===== config.mk =====
export PLATFORM = ihp-sg13g2
export DESIGN_NAME = regfile_sequencer_flat
export DESIGN_NICKNAME = d
export VERILOG_FILES = /design/src/rtl/regfile_seq_pkg.sv /design/src/rtl/regfile_seq_if.sv /design/src/rtl/regfile_sequencer_instr_decoder.sv /design/src/rtl/regfile_sequencer.sv /design/src/flat_wrapper.sv
export SDC_FILE = /design/constraint.sdc
export NUM_CORES = 1
export LEC_CHECK = 0
export BUFFER_PORTS_ARGS = -buffer_cell sg13g2_buf_2
export CORE_AREA = 18 18 127 130
export CTS_BUF_LIST = sg13g2_buf_8
export CTS_CLUSTER_DIAMETER = 60
export DETAILED_ROUTE_END_ITERATION = 10
export DIE_AREA = 0 0 145 148
export PLACE_DENSITY = 0.7
export RECOVER_POWER = 50
export SYNTH_ARGS = -nofsm -noshare
export SYNTH_HDL_FRONTEND = slang
export SYNTH_SLANG_ARGS = --single-unit

===== constraint.sdc =====
create_clock -name Clock -period 1.5 [get_ports Clock]
set_input_delay 0.075 -clock Clock [delete_from_list [all_inputs] [get_ports Clock]]
set_output_delay 0.075 -clock Clock [all_outputs]
set_load 0.005 [all_outputs]

===== src/rtl/regfile_seq_pkg.sv =====
`default_nettype none
// ============================================================================
//  Module      : regfile_seq_pkg
//  Description : Shared constants for the register-file sequencer: opcode
//                values, ALU add code, writeback mux codes and the FSM
//                state encoding.
//  Revision    : 1.0  initial release
// ============================================================================
package regfile_seq_pkg;

   // Opcodes, Instruction[15:12]
   localparam logic [3:0] c_OP_RTYPE = 4'h0;
   localparam logic [3:0] c_OP_ADDI  = 4'h1;
   localparam logic [3:0] c_OP_MOVI  = 4'h2;
   localparam logic [3:0] c_OP_LOAD  = 4'h3;
   localparam logic [3:0] c_OP_STOR  = 4'h4;
   localparam logic [3:0] c_OP_HALT  = 4'hF;

   // ALU operation used for ADDI
   localparam logic [3:0] c_ALU_ADD = 4'h0;

   // Writeback mux select codes
   localparam logic [1:0] c_WB_ALU = 2'd0;
   localparam logic [1:0] c_WB_IMM = 2'd1;
   localparam logic [1:0] c_WB_MEM = 2'd2;

   // Sequencer states
   typedef enum logic [2:0] {
      c_ST_FETCH   = 3'd0,
      c_ST_DECODE  = 3'd1,
      c_ST_EXECUTE = 3'd2,
      c_ST_MEM     = 3'd3,
      c_ST_HALT    = 3'd4
   } seqStateT;

endpackage
`default_nettype wire


===== src/rtl/regfile_seq_if.sv =====
`default_nettype none
// ============================================================================
//  Module      : regfile_seq_if
//  Description : Bus bundle between the sequencer and its environment
//                (instruction memory, data memory, RegFile + ALU datapath).
//  Ports       : master - sequencer side (drives fetch/mem requests and all
//                         datapath controls)
//                slave  - environment side (drives acks and Instruction)
//  Revision    : 1.0  initial release
// ============================================================================
interface regfile_seq_if #(
   parameter int DATA_WIDTH = 16,
   parameter int SEL_WIDTH  = 4
);
   logic                  FetchAck;
   logic [DATA_WIDTH-1:0] Instruction;
   logic                  MemAck;
   logic                  FetchReq;
   logic [DATA_WIDTH-1:0] ProgramCounter;
   logic [SEL_WIDTH-1:0]  SelectA;
   logic [SEL_WIDTH-1:0]  SelectB;
   logic [SEL_WIDTH-1:0]  SelectInput;
   logic                  WriteEnable;
   logic [3:0]            AluOp;
   logic                  UseImm;
   logic [DATA_WIDTH-1:0] Immediate;
   logic [1:0]            WbSel;
   logic                  MemReq;
   logic                  MemWrite;
   logic                  Halted;
   logic                  IllegalInst;

   modport master (
      input  FetchAck, Instruction, MemAck,
      output FetchReq, ProgramCounter, SelectA, SelectB, SelectInput,
             WriteEnable, AluOp, UseImm, Immediate, WbSel, MemReq,
             MemWrite, Halted, IllegalInst
   );

   modport slave (
      output FetchAck, Instruction, MemAck,
      input  FetchReq, ProgramCounter, SelectA, SelectB, SelectInput,
             WriteEnable, AluOp, UseImm, Immediate, WbSel, MemReq,
             MemWrite, Halted, IllegalInst
   );
endinterface
`default_nettype wire


===== src/rtl/regfile_sequencer_instr_decoder.sv =====
`default_nettype none
// ============================================================================
//  Module      : instr_decoder
//  Description : Purely combinational instruction decode. Splits the word
//                into register selects, derives ALU controls, the extended
//                immediate, the writeback select and instruction class flags.
//  Ports       : i_instruction  - raw instruction word
//                o_selectA/B    - Rd / Rs fields
//                o_aluOp, o_useImm, o_immediate, o_wbSel - datapath controls
//                o_isRegWrite   - RTYPE/ADDI/MOVI (writes Rd in EXECUTE)
//                o_isLoad/o_isStore/o_isHalt/o_isIllegal - class flags
//  Revision    : 1.0  initial release
// ============================================================================
module instr_decoder
   import regfile_seq_pkg::*;
#(
   parameter int DATA_WIDTH = 16,
   parameter int SEL_WIDTH  = 4
) (
   input  logic [DATA_WIDTH-1:0] i_instruction,
   output logic [SEL_WIDTH-1:0]  o_selectA,
   output logic [SEL_WIDTH-1:0]  o_selectB,
   output logic [3:0]            o_aluOp,
   output logic                  o_useImm,
   output logic [DATA_WIDTH-1:0] o_immediate,
   output logic [1:0]            o_wbSel,
   output logic                  o_isRegWrite,
   output logic                  o_isLoad,
   output logic                  o_isStore,
   output logic                  o_isHalt,
   output logic                  o_isIllegal
);

   logic [3:0] w_opcode;
   logic [3:0] w_ext;
   logic [7:0] w_imm8;

   assign w_opcode  = i_instruction[15:12];
   assign w_ext     = i_instruction[7:4];
   assign w_imm8    = i_instruction[7:0];
   assign o_selectA = i_instruction[11:8];
   assign o_selectB = i_instruction[3:0];

   always_comb begin
      o_aluOp      = c_ALU_ADD;
      o_useImm     = 1'b0;
      o_immediate  = '0;
      o_wbSel      = c_WB_ALU;
      o_isRegWrite = 1'b0;
      o_isLoad     = 1'b0;
      o_isStore    = 1'b0;
      o_isHalt     = 1'b0;
      o_isIllegal  = 1'b0;
      case (w_opcode)
         c_OP_RTYPE: begin
            o_aluOp      = w_ext;
            o_isRegWrite = 1'b1;
         end
         c_OP_ADDI: begin
            o_useImm     = 1'b1;
            o_immediate  = {{(DATA_WIDTH-8){w_imm8[7]}}, w_imm8};
            o_isRegWrite = 1'b1;
         end
         c_OP_MOVI: begin
            o_immediate  = {{(DATA_WIDTH-8){1'b0}}, w_imm8};
            o_wbSel      = c_WB_IMM;
            o_isRegWrite = 1'b1;
         end
         c_OP_LOAD: begin
            o_wbSel  = c_WB_MEM;
            o_isLoad = 1'b1;
         end
         c_OP_STOR: o_isStore   = 1'b1;
         c_OP_HALT: o_isHalt    = 1'b1;
         default:   o_isIllegal = 1'b1;
      endcase
   end

endmodule
`default_nettype wire


===== src/rtl/regfile_sequencer.sv =====
`default_nettype none
// ============================================================================
//  Module      : regfile_sequencer
//  Description : Multi-cycle FETCH/DECODE/EXECUTE/MEM/HALT controller for
//                the 16x16 RegFile + ALU datapath.
//  Ports       : Clock - rising-edge clock
//                Reset - synchronous, active-high
//                bus   - regfile_seq_if.master: fetch handshake
//                        (FetchReq/FetchAck/Instruction/ProgramCounter),
//                        data-memory handshake (MemReq/MemWrite/MemAck),
//                        RegFile selects and WriteEnable, ALU controls,
//                        writeback select, Halted and IllegalInst.
//  Revision    : 1.0  initial release
// ============================================================================
module regfile_sequencer
   import regfile_seq_pkg::*;
#(
   parameter int                    DATA_WIDTH = 16,
   parameter int                    SEL_WIDTH  = 4,
   parameter logic [DATA_WIDTH-1:0] RESET_PC   = '0
) (
   input  logic          Clock,
   input  logic          Reset,
   regfile_seq_if.master bus
);

   // Decoder outputs (decoding the word on the bus during FETCH)
   logic [SEL_WIDTH-1:0]  w_selectA;
   logic [SEL_WIDTH-1:0]  w_selectB;
   logic [3:0]            w_aluOp;
   logic                  w_useImm;
   logic [DATA_WIDTH-1:0] w_immediate;
   logic [1:0]            w_wbSel;
   logic                  w_isRegWrite;
   logic                  w_isLoad;
   logic                  w_isStore;
   logic                  w_isHalt;
   logic                  w_isIllegal;

   // Sequencer state and registered outputs
   seqStateT              r_state;
   logic [DATA_WIDTH-1:0] r_pc;
   logic                  r_fetchReq;
   logic [SEL_WIDTH-1:0]  r_selectA;
   logic [SEL_WIDTH-1:0]  r_selectB;
   logic [SEL_WIDTH-1:0]  r_selectInput;
   logic                  r_writeEnable;
   logic [3:0]            r_aluOp;
   logic                  r_useImm;
   logic [DATA_WIDTH-1:0] r_immediate;
   logic [1:0]            r_wbSel;
   logic                  r_memReq;
   logic                  r_memWrite;
   logic                  r_halted;
   logic                  r_illegalInst;
   // Class flags of the latched instruction
   logic                  r_isRegWrite;
   logic                  r_isLoad;
   logic                  r_isStore;
   logic                  r_isHalt;
   logic                  r_isIllegal;

   logic                  w_loadWrite;

   instr_decoder #(
      .DATA_WIDTH (DATA_WIDTH),
      .SEL_WIDTH  (SEL_WIDTH)
   ) uDecoder (
      .i_instruction (bus.Instruction),
      .o_selectA     (w_selectA),
      .o_selectB     (w_selectB),
      .o_aluOp       (w_aluOp),
      .o_useImm      (w_useImm),
      .o_immediate   (w_immediate),
      .o_wbSel       (w_wbSel),
      .o_isRegWrite  (w_isRegWrite),
      .o_isLoad      (w_isLoad),
      .o_isStore     (w_isStore),
      .o_isHalt      (w_isHalt),
      .o_isIllegal   (w_isIllegal)
   );

   // Load data is only valid in the MemAck cycle itself, so the load
   // writeback strobe has to follow MemAck combinationally.
   assign w_loadWrite = (r_state == c_ST_MEM) && r_isLoad && bus.MemAck;

   always_ff @(posedge Clock) begin
      if (Reset) begin
         r_state       <= c_ST_FETCH;
         r_pc          <= RESET_PC;
         r_fetchReq    <= 1'b1;
         r_selectA     <= '0;
         r_selectB     <= '0;
         r_selectInput <= '0;
         r_writeEnable <= 1'b0;
         r_aluOp       <= '0;
         r_useImm      <= 1'b0;
         r_immediate   <= '0;
         r_wbSel       <= c_WB_ALU;
         r_memReq      <= 1'b0;
         r_memWrite    <= 1'b0;
         r_halted      <= 1'b0;
         r_illegalInst <= 1'b0;
         r_isRegWrite  <= 1'b0;
         r_isLoad      <= 1'b0;
         r_isStore     <= 1'b0;
         r_isHalt      <= 1'b0;
         r_isIllegal   <= 1'b0;
      end else begin
         case (r_state)
            c_ST_FETCH: begin
               if (bus.FetchAck) begin
                  // Latch the decoded word so the datapath controls are
                  // already valid while in DECODE and stay put until the
                  // next fetch is accepted.
                  r_fetchReq   <= 1'b0;
                  r_pc         <= r_pc + 1'b1;
                  r_selectA    <= w_selectA;
                  r_selectB    <= w_selectB;
                  r_aluOp      <= w_aluOp;
                  r_useImm     <= w_useImm;
                  r_immediate  <= w_immediate;
                  r_wbSel      <= w_wbSel;
                  r_isRegWrite <= w_isRegWrite;
                  r_isLoad     <= w_isLoad;
                  r_isStore    <= w_isStore;
                  r_isHalt     <= w_isHalt;
                  r_isIllegal  <= w_isIllegal;
                  r_state      <= c_ST_DECODE;
               end
            end

            c_ST_DECODE: begin
               if (r_isRegWrite || r_isLoad) begin
                  r_selectInput <= r_selectA;
               end
               r_writeEnable <= r_isRegWrite;
               r_illegalInst <= r_isIllegal;
               r_state       <= c_ST_EXECUTE;
            end

            c_ST_EXECUTE: begin
               r_writeEnable <= 1'b0;
               r_illegalInst <= 1'b0;
               if (r_isLoad || r_isStore) begin
                  r_memReq   <= 1'b1;
                  r_memWrite <= r_isStore;
                  r_state    <= c_ST_MEM;
               end else if (r_isHalt) begin
                  r_halted <= 1'b1;
                  r_state  <= c_ST_HALT;
               end else begin
                  r_fetchReq <= 1'b1;
                  r_state    <= c_ST_FETCH;
               end
            end

            c_ST_MEM: begin
               if (bus.MemAck) begin
                  r_memReq   <= 1'b0;
                  r_memWrite <= 1'b0;
                  r_fetchReq <= 1'b1;
                  r_state    <= c_ST_FETCH;
               end
            end

            c_ST_HALT: begin
               r_state <= c_ST_HALT;
            end

            default: begin
               // Unreachable encodings recover to a clean fetch
               r_writeEnable <= 1'b0;
               r_illegalInst <= 1'b0;
               r_memReq      <= 1'b0;
               r_memWrite    <= 1'b0;
               r_fetchReq    <= 1'b1;
               r_state       <= c_ST_FETCH;
            end
         endcase
      end
   end

   assign bus.FetchReq       = r_fetchReq;
   assign bus.ProgramCounter = r_pc;
   assign bus.SelectA        = r_selectA;
   assign bus.SelectB        = r_selectB;
   assign bus.SelectInput    = r_selectInput;
   assign bus.WriteEnable    = r_writeEnable | w_loadWrite;
   assign bus.AluOp          = r_aluOp;
   assign bus.UseImm         = r_useImm;
   assign bus.Immediate      = r_immediate;
   assign bus.WbSel          = r_wbSel;
   assign bus.MemReq         = r_memReq;
   assign bus.MemWrite       = r_memWrite;
   assign bus.Halted         = r_halted;
   assign bus.IllegalInst    = r_illegalInst;

endmodule
`default_nettype wire


===== src/flat_wrapper.sv =====
// flat-port wrapper written by rule: the top's interface ports become plain ports
module regfile_sequencer_flat import regfile_seq_pkg::*;
#(
   parameter int                    DATA_WIDTH = 16,
   parameter int                    SEL_WIDTH  = 4,
   parameter logic [DATA_WIDTH-1:0] RESET_PC   = '0
)
  (Clock, Reset, bus_FetchAck, bus_Instruction, bus_MemAck, bus_FetchReq, bus_ProgramCounter, bus_SelectA, bus_SelectB, bus_SelectInput, bus_WriteEnable, bus_AluOp, bus_UseImm, bus_Immediate, bus_WbSel, bus_MemReq, bus_MemWrite, bus_Halted, bus_IllegalInst);
  regfile_seq_if #(.DATA_WIDTH(DATA_WIDTH), .SEL_WIDTH(SEL_WIDTH)) bus_i ();
  input  logic Clock;
  input  logic Reset;
  input wire logic [$bits(bus_i.FetchAck)-1:0] bus_FetchAck;
  input wire logic [$bits(bus_i.Instruction)-1:0] bus_Instruction;
  input wire logic [$bits(bus_i.MemAck)-1:0] bus_MemAck;
  output wire logic [$bits(bus_i.FetchReq)-1:0] bus_FetchReq;
  output wire logic [$bits(bus_i.ProgramCounter)-1:0] bus_ProgramCounter;
  output wire logic [$bits(bus_i.SelectA)-1:0] bus_SelectA;
  output wire logic [$bits(bus_i.SelectB)-1:0] bus_SelectB;
  output wire logic [$bits(bus_i.SelectInput)-1:0] bus_SelectInput;
  output wire logic [$bits(bus_i.WriteEnable)-1:0] bus_WriteEnable;
  output wire logic [$bits(bus_i.AluOp)-1:0] bus_AluOp;
  output wire logic [$bits(bus_i.UseImm)-1:0] bus_UseImm;
  output wire logic [$bits(bus_i.Immediate)-1:0] bus_Immediate;
  output wire logic [$bits(bus_i.WbSel)-1:0] bus_WbSel;
  output wire logic [$bits(bus_i.MemReq)-1:0] bus_MemReq;
  output wire logic [$bits(bus_i.MemWrite)-1:0] bus_MemWrite;
  output wire logic [$bits(bus_i.Halted)-1:0] bus_Halted;
  output wire logic [$bits(bus_i.IllegalInst)-1:0] bus_IllegalInst;
  assign bus_i.FetchAck = bus_FetchAck;
  assign bus_i.Instruction = bus_Instruction;
  assign bus_i.MemAck = bus_MemAck;
  assign bus_FetchReq = bus_i.FetchReq;
  assign bus_ProgramCounter = bus_i.ProgramCounter;
  assign bus_SelectA = bus_i.SelectA;
  assign bus_SelectB = bus_i.SelectB;
  assign bus_SelectInput = bus_i.SelectInput;
  assign bus_WriteEnable = bus_i.WriteEnable;
  assign bus_AluOp = bus_i.AluOp;
  assign bus_UseImm = bus_i.UseImm;
  assign bus_Immediate = bus_i.Immediate;
  assign bus_WbSel = bus_i.WbSel;
  assign bus_MemReq = bus_i.MemReq;
  assign bus_MemWrite = bus_i.MemWrite;
  assign bus_Halted = bus_i.Halted;
  assign bus_IllegalInst = bus_i.IllegalInst;
  regfile_sequencer #(.DATA_WIDTH(DATA_WIDTH), .SEL_WIDTH(SEL_WIDTH), .RESET_PC(RESET_PC)) u_core (.Clock(Clock), .Reset(Reset), .bus(bus_i));
endmodule

**Word-level counts from Yosys, hierarchy flattened**

Index checks and enable logic that the tools add are counted.

- Logic and storage cells: 82
- Input bits: 20
- Bits in registers: 65

- Add/sub/neg operators: 1
- Muxes and demuxes: 26
- Reductions and logical operators: 17
- Bitwise logic cells: 4
- Equality and inequality tests: 14

Operator list:

| operator | count |
|---|---|
| $pmux 16 s2 | 1 |
| $add 16x1->16 const B | 1 |
| $pmux 3 s5 | 1 |
| $mux 1 | 13 |
| $mux 3 | 4 |
| $reduce_or 3->1 | 3 |
| $eq 4x2->1 const B | 2 |
| $ne 2x2->1 const B | 4 |
| $eq 3x2->1 const B | 2 |
| $pmux 1 s3 | 2 |
| $reduce_and 2->1 | 3 |
| $reduce_and 3->1 | 2 |
| $reduce_or 6->1 | 1 |
| $reduce_and 5->1 | 1 |
| $eq 4x1->1 const B | 1 |
| $eq 4x3->1 const B | 1 |
| $eq 4x4->1 const B | 1 |
| $logic_not 4->1 | 1 |
| $mux 4 | 1 |
| $pmux 1 s2 | 2 |
| $pmux 1 s4 | 1 |
| $pmux 2 s2 | 1 |
| $eq 3x1->1 const B | 1 |
| $eq 3x3->1 const B | 1 |
| 7 further kinds | 11 |

**Longest topological paths before layout**

- Depth in word-level cells: 4
- Depth in mapped cells: 6
- Gate-level depth less buffers: 4

**Cells and area by module**

From an unflattened synthesis, not the netlist that was laid out.

- Cell total of the unflattened synthesis: 388
- Area total of the unflattened synthesis: 6161.6 um^2

By module, submodules not included:

| module | instances | seq. area each (um^2) | area an instance (um^2) | cells an instance |
|---|---|---|---|---|
| regfile_sequencer | 1 | 3184.3 | 5666.2 | 333 |
| instr_decoder | 1 | 0.0 | 495.3 | 55 |

**Worst setup path after synthesis**

OpenSTA, ideal clock, no wires.

- Path type: register to register
- From: register u_core.r_pc[7] (netlist: u_core.bus.ProgramCounter[7])
- To: register u_core.r_pc[13] (netlist: u_core.bus.ProgramCounter[13])
- Data required time: 1.374 ns
- Period minus slack after synthesis: 0.984 ns
- Setup slack: 0.516 ns
- Stages on the path, launching flop included: 5
- Buffers on the path: 0
- Data arrival time: 0.858 ns
- Cells stage by stage: dfrbpq_1 -> nand3_1 -> or4_1 -> or3_1 -> a21oi_1

- Longest elaborated chain between the ends: 1

RTL lines:

| item | RTL line | text |
|---|---|---|
| from (decl) | regfile_sequencer.sv:42 | `logic [DATA_WIDTH-1:0] r_pc;` |
| from (signal assigned) | regfile_sequencer.sv:117 | `r_pc <= r_pc + 1'b1;` |
| $add 16x1->16 | regfile_sequencer.sv:117 |  |

No other way between the ends.
A chain may end at the register's enable or synchronous reset.

**Worst setup path in the final report**

- From: register u_core.r_state[1]
- To: register u_core.r_pc[10] (netlist: u_core.bus.ProgramCounter[10])

- Longest elaborated chain between the ends: 2

RTL lines:

| item | RTL line | text |
|---|---|---|
| from (decl) | regfile_sequencer.sv:41 | `seqStateT r_state;` |
| from (signal assigned) | regfile_sequencer.sv:89 | `r_state <= c_ST_FETCH;` |
| from (signal assigned) | regfile_sequencer.sv:129 | `r_state <= c_ST_DECODE;` |
| from (signal assigned) | regfile_sequencer.sv:139 | `r_state <= c_ST_EXECUTE;` |
| $logic_not 3->1 | regfile_sequencer.sv:110 | `case (r_state)` |
| $reduce_and 2->1 (no source line) | -- |  |

No other way between the ends.

==> flow_metrics.py <==
metrics = {
    "global_route": {
        "antenna_found_initial": 0,
        "grt_pass1_vias": 2499,
        "grt_usage": 0.0681,
        "grt_pass1_wl_um": 16100,
        "grt_max_degree": 17,
        "grt_remaining_overflow": 0,
    },
    "die": {
        "start_util": 0.435,
        "coreArea_um2": 11900,
        "rows": 29,
        "tap_cells": 0,
        "die-area_um2": 21500,
        "die-width_um": 145,
        "pin_count": 77,
        "die_y_um": 148,
    },
    "clock_network": {
        "cts.sinks": 57,
        "cts_buffers": 17,
        "path_clk_slew_ps": 30,
        "hold_buffers": 0,
        "cts.htree.levels": 4,
        "ctsResizeCount": 0,
        "post-cts-setup-buffers": 0,
        "clockBufferDepth": 2,
        "cts_tree": "done",
        "root_buffer": "buf_8",
        "insertion_delay_ps": 220,
    },
    "detailed_routing": {
        "first_pass_iters": 4,
        "vias_per_cell": 5.34,
        "ant_nets": 0,
        "route.detailed.drc": 0,
        "vias": 2455,
        "wl_metal3_um": 4510,
        "drt-metal2-wl_um": 5650,
        "drtIter0Drc": 156,
        "wl_metal4_um": 207,
        "wire_per_inst_um": 22.6,
        "drt-total-wl_um": 10400,
    },
    "power": {
        "p_seq_frac": 0.589,
        "netSwitchingPower_uw": 595,
        "power.internal_uw": 3000,
        "leakagePower_uw": 0.356,
        "swShare": 0.165,
        "powerDensity_nw_per_um2": 550,
        "pwr-share-clk": 0.359,
        "total_power_uw": 3600,
        "combPwrFrac": 0.052,
        "peakVddDrop_v": 0.0177,
    },
    "synthesis": {
        "synth_flop_cell": "dfrbpq_1",
        "ys_seq_elements": 57,
        "yosys_warnings": 1,
        "syn-cell-area_um2": 5170,
        "yosys.area.top_type": "dfrbpq_1",
        "ys_top_cells_by_area": "dfrbpq_1 54%, a21oi_1 6.0%, nand2_1 5.5%, mux2_1 4.6%, nor2_1 3.6%",
        "yosysSeqAreaShare": 0.540,
        "yosys.area.top_type_share": 0.540,
        "postSynthAreaPerCell_um2": 17.0,
        "post_synth_num_cell_types": 31,
        "synthCells": 305,
    },
    "hold_path": {
        "min_path_type": "primary input to flop",
        "worst_hold_path.num_cells": 3,
    },
    "timing": {
        "period_minus_slack_ps": 1190,
        "timing.slew.headroom": 0.879,
        "fmax_ghz": 0.837,
        "drv_fanout": 1,
        "slew_viol_final": 0,
        "setup-tns-final_ps": 0,
        "whs_ps": 21.2,
        "worst_clock_skew_ps": 5.92,
        "tightest_slew_ps": 303,
        "hold_viol_final": 0,
        "setup_viol_count_final": 0,
        "rsz0062_at_grt": "false",
        "min_period_over_period": 0.796,
    },
    "status": {
        "violations": "fanout limit",
        "outcome": "complete, but fails checks",
    },
    "final_layout": {
        "mostFrequentLayoutCell": "buf_1",
        "areaGrowthSynthToFinish_pct": 26.6,
        "final_nets": 475,
        "final_layout_size_suffix_gt1_frac": 0.100,
        "final_cell_mix": "77 x buf_1, 57 x dfrbpq_1, 57 x tiehi, 39 x nand2_1, 34 x a21oi_1",
        "fill_cells": 701,
        "antenna_cells": 0,
        "fin_util": 0.551,
        "multi_input_area_um2": 2090,
        "area.sequential_um2": 2790,
    },
    "worst_setup_path": {
        "start_kind": "flop",
        "arrival_ps": 1300,
        "critPathRequiredTime_ps": 1610,
        "crit_path_max_fanout": 8,
        "end_kind": "flop",
        "rr_worst_depth": 4,
        "critPathKind": "flop to flop",
    },
    "placed_design": {
        "port_buffers": 76,
        "gp_congestion": 0.524,
        "dp_hpwl_um": 8180,
    },
    "job": {
        "cap_violations": 0,
    },
}
## cells by family (layout without fill, tap and decap cells)
logic type | after synthesis | in the layout | synth area share
AND/OR/NAND/NOR | 142 | 142 | 0.242
AO/OA/AOI/OAI | 51 | 51 | 0.0936
other | 1 | 57 | 0.00140
flip-flops | 57 | 57 | 0.540
multiplexers | 13 | 13 | 0.0456
buffers and inverters | 33 | 132 | 0.0551
XOR/XNOR | 8 | 8 | 0.0225
## power groups by stage
stage / Combinational [µW] / Sequential (µW) / Clock (µW)
floorplan: 119 / 2130 / 0
global placement: 186 / 2140 / 0
detailed placement: 190 / 2140 / 0
CTS: 191 / 2120 / 1310
global route: 210 / 2120 / 1380
finish: 186 / 2120 / 1290
## flip-flops by register name, indices dropped and copies added (netlist names)
register	cells
u_core.r_isRegWrite	1
u_core.bus.AluOp	4
u_core.bus.Immediate	9
u_core.bus.Halted	1
u_core.bus.SelectA	4
u_core.bus.MemWrite	1
u_core.r_isIllegal	1
u_core.bus.FetchReq	1
u_core.r_state	3
u_core.bus.SelectB	4
u_core.bus.SelectInput	4
u_core.bus.ProgramCounter	16
u_core.bus.WbSel	1
u_core.bus.UseImm	1
u_core.r_isLoad	1
u_core.bus.IllegalInst	1
u_core.r_isHalt	1
u_core.r_writeEnable	1
u_core.bus.MemReq	1
u_core.r_isStore	1
## metal layers
metal,GRT usage,share of wire,vias up
Metal1,-,-,1331
Metal4,0,0.020,0
Metal5,0,0,-
Metal3,0.103,0.44,48
Metal2,0.180,0.54,1076
## cell usage after synthesis (8+ instances only)
cell	instances
dfrbpq_1	57
nand2_1	39
nand3_1	16
nor2b_1	16
mux2_1	13
nor3_1	9
a21oi_1	34
buf_1	19
inv_1	8
a22oi_1	8
nand4_1	10
nor2_1	26
## final cells by class
cell class	instances	area share
clock buffer	17	0.0612
inverter	8	0.00665
sequential	57	0.426
tie	57	0.0632
multi-input combinational	214	0.319
timing repair buffer	100	0.118
clock inverter	7	0.00582
## per-stage QoR
step / worst slack, ps / instance area [µm²] / std cells
floorplan: 516 / 5580 / 361
global placement: 369 / 6210 / 436
detailed placement: 319 / 6210 / 436
CTS: 309 / 6650 / 460
global route: 169 / 6550 / 460
finish: 305 / 6550 / 460
## path summary, 6_finish.rpt
check / start / to / slack, ps
max: u_core.r_state[1]$_SDFFE_PP0P_ / u_core.bus.ProgramCounter[10]$_SDFFE_PP0P_ / 310
max reg2reg: u_core.r_state[1]$_SDFFE_PP0P_ / u_core.bus.ProgramCounter[10]$_SDFFE_PP0P_ / 310
min reg2reg: u_core.bus.Halted$_SDFFE_PP0P_ / u_core.bus.Halted$_SDFFE_PP0P_ / 280
min: bus_Instruction[9] / u_core.bus.SelectA[1]$_SDFFE_PP0P_ / 20
## critical path: stages (launching register included)
cell      delay (ps)
dfrbpq_1         240
nor2_2           140
nand3_1          300
nor3_1           210
mux2_1           190
Power figures use the tool's default switching activity.
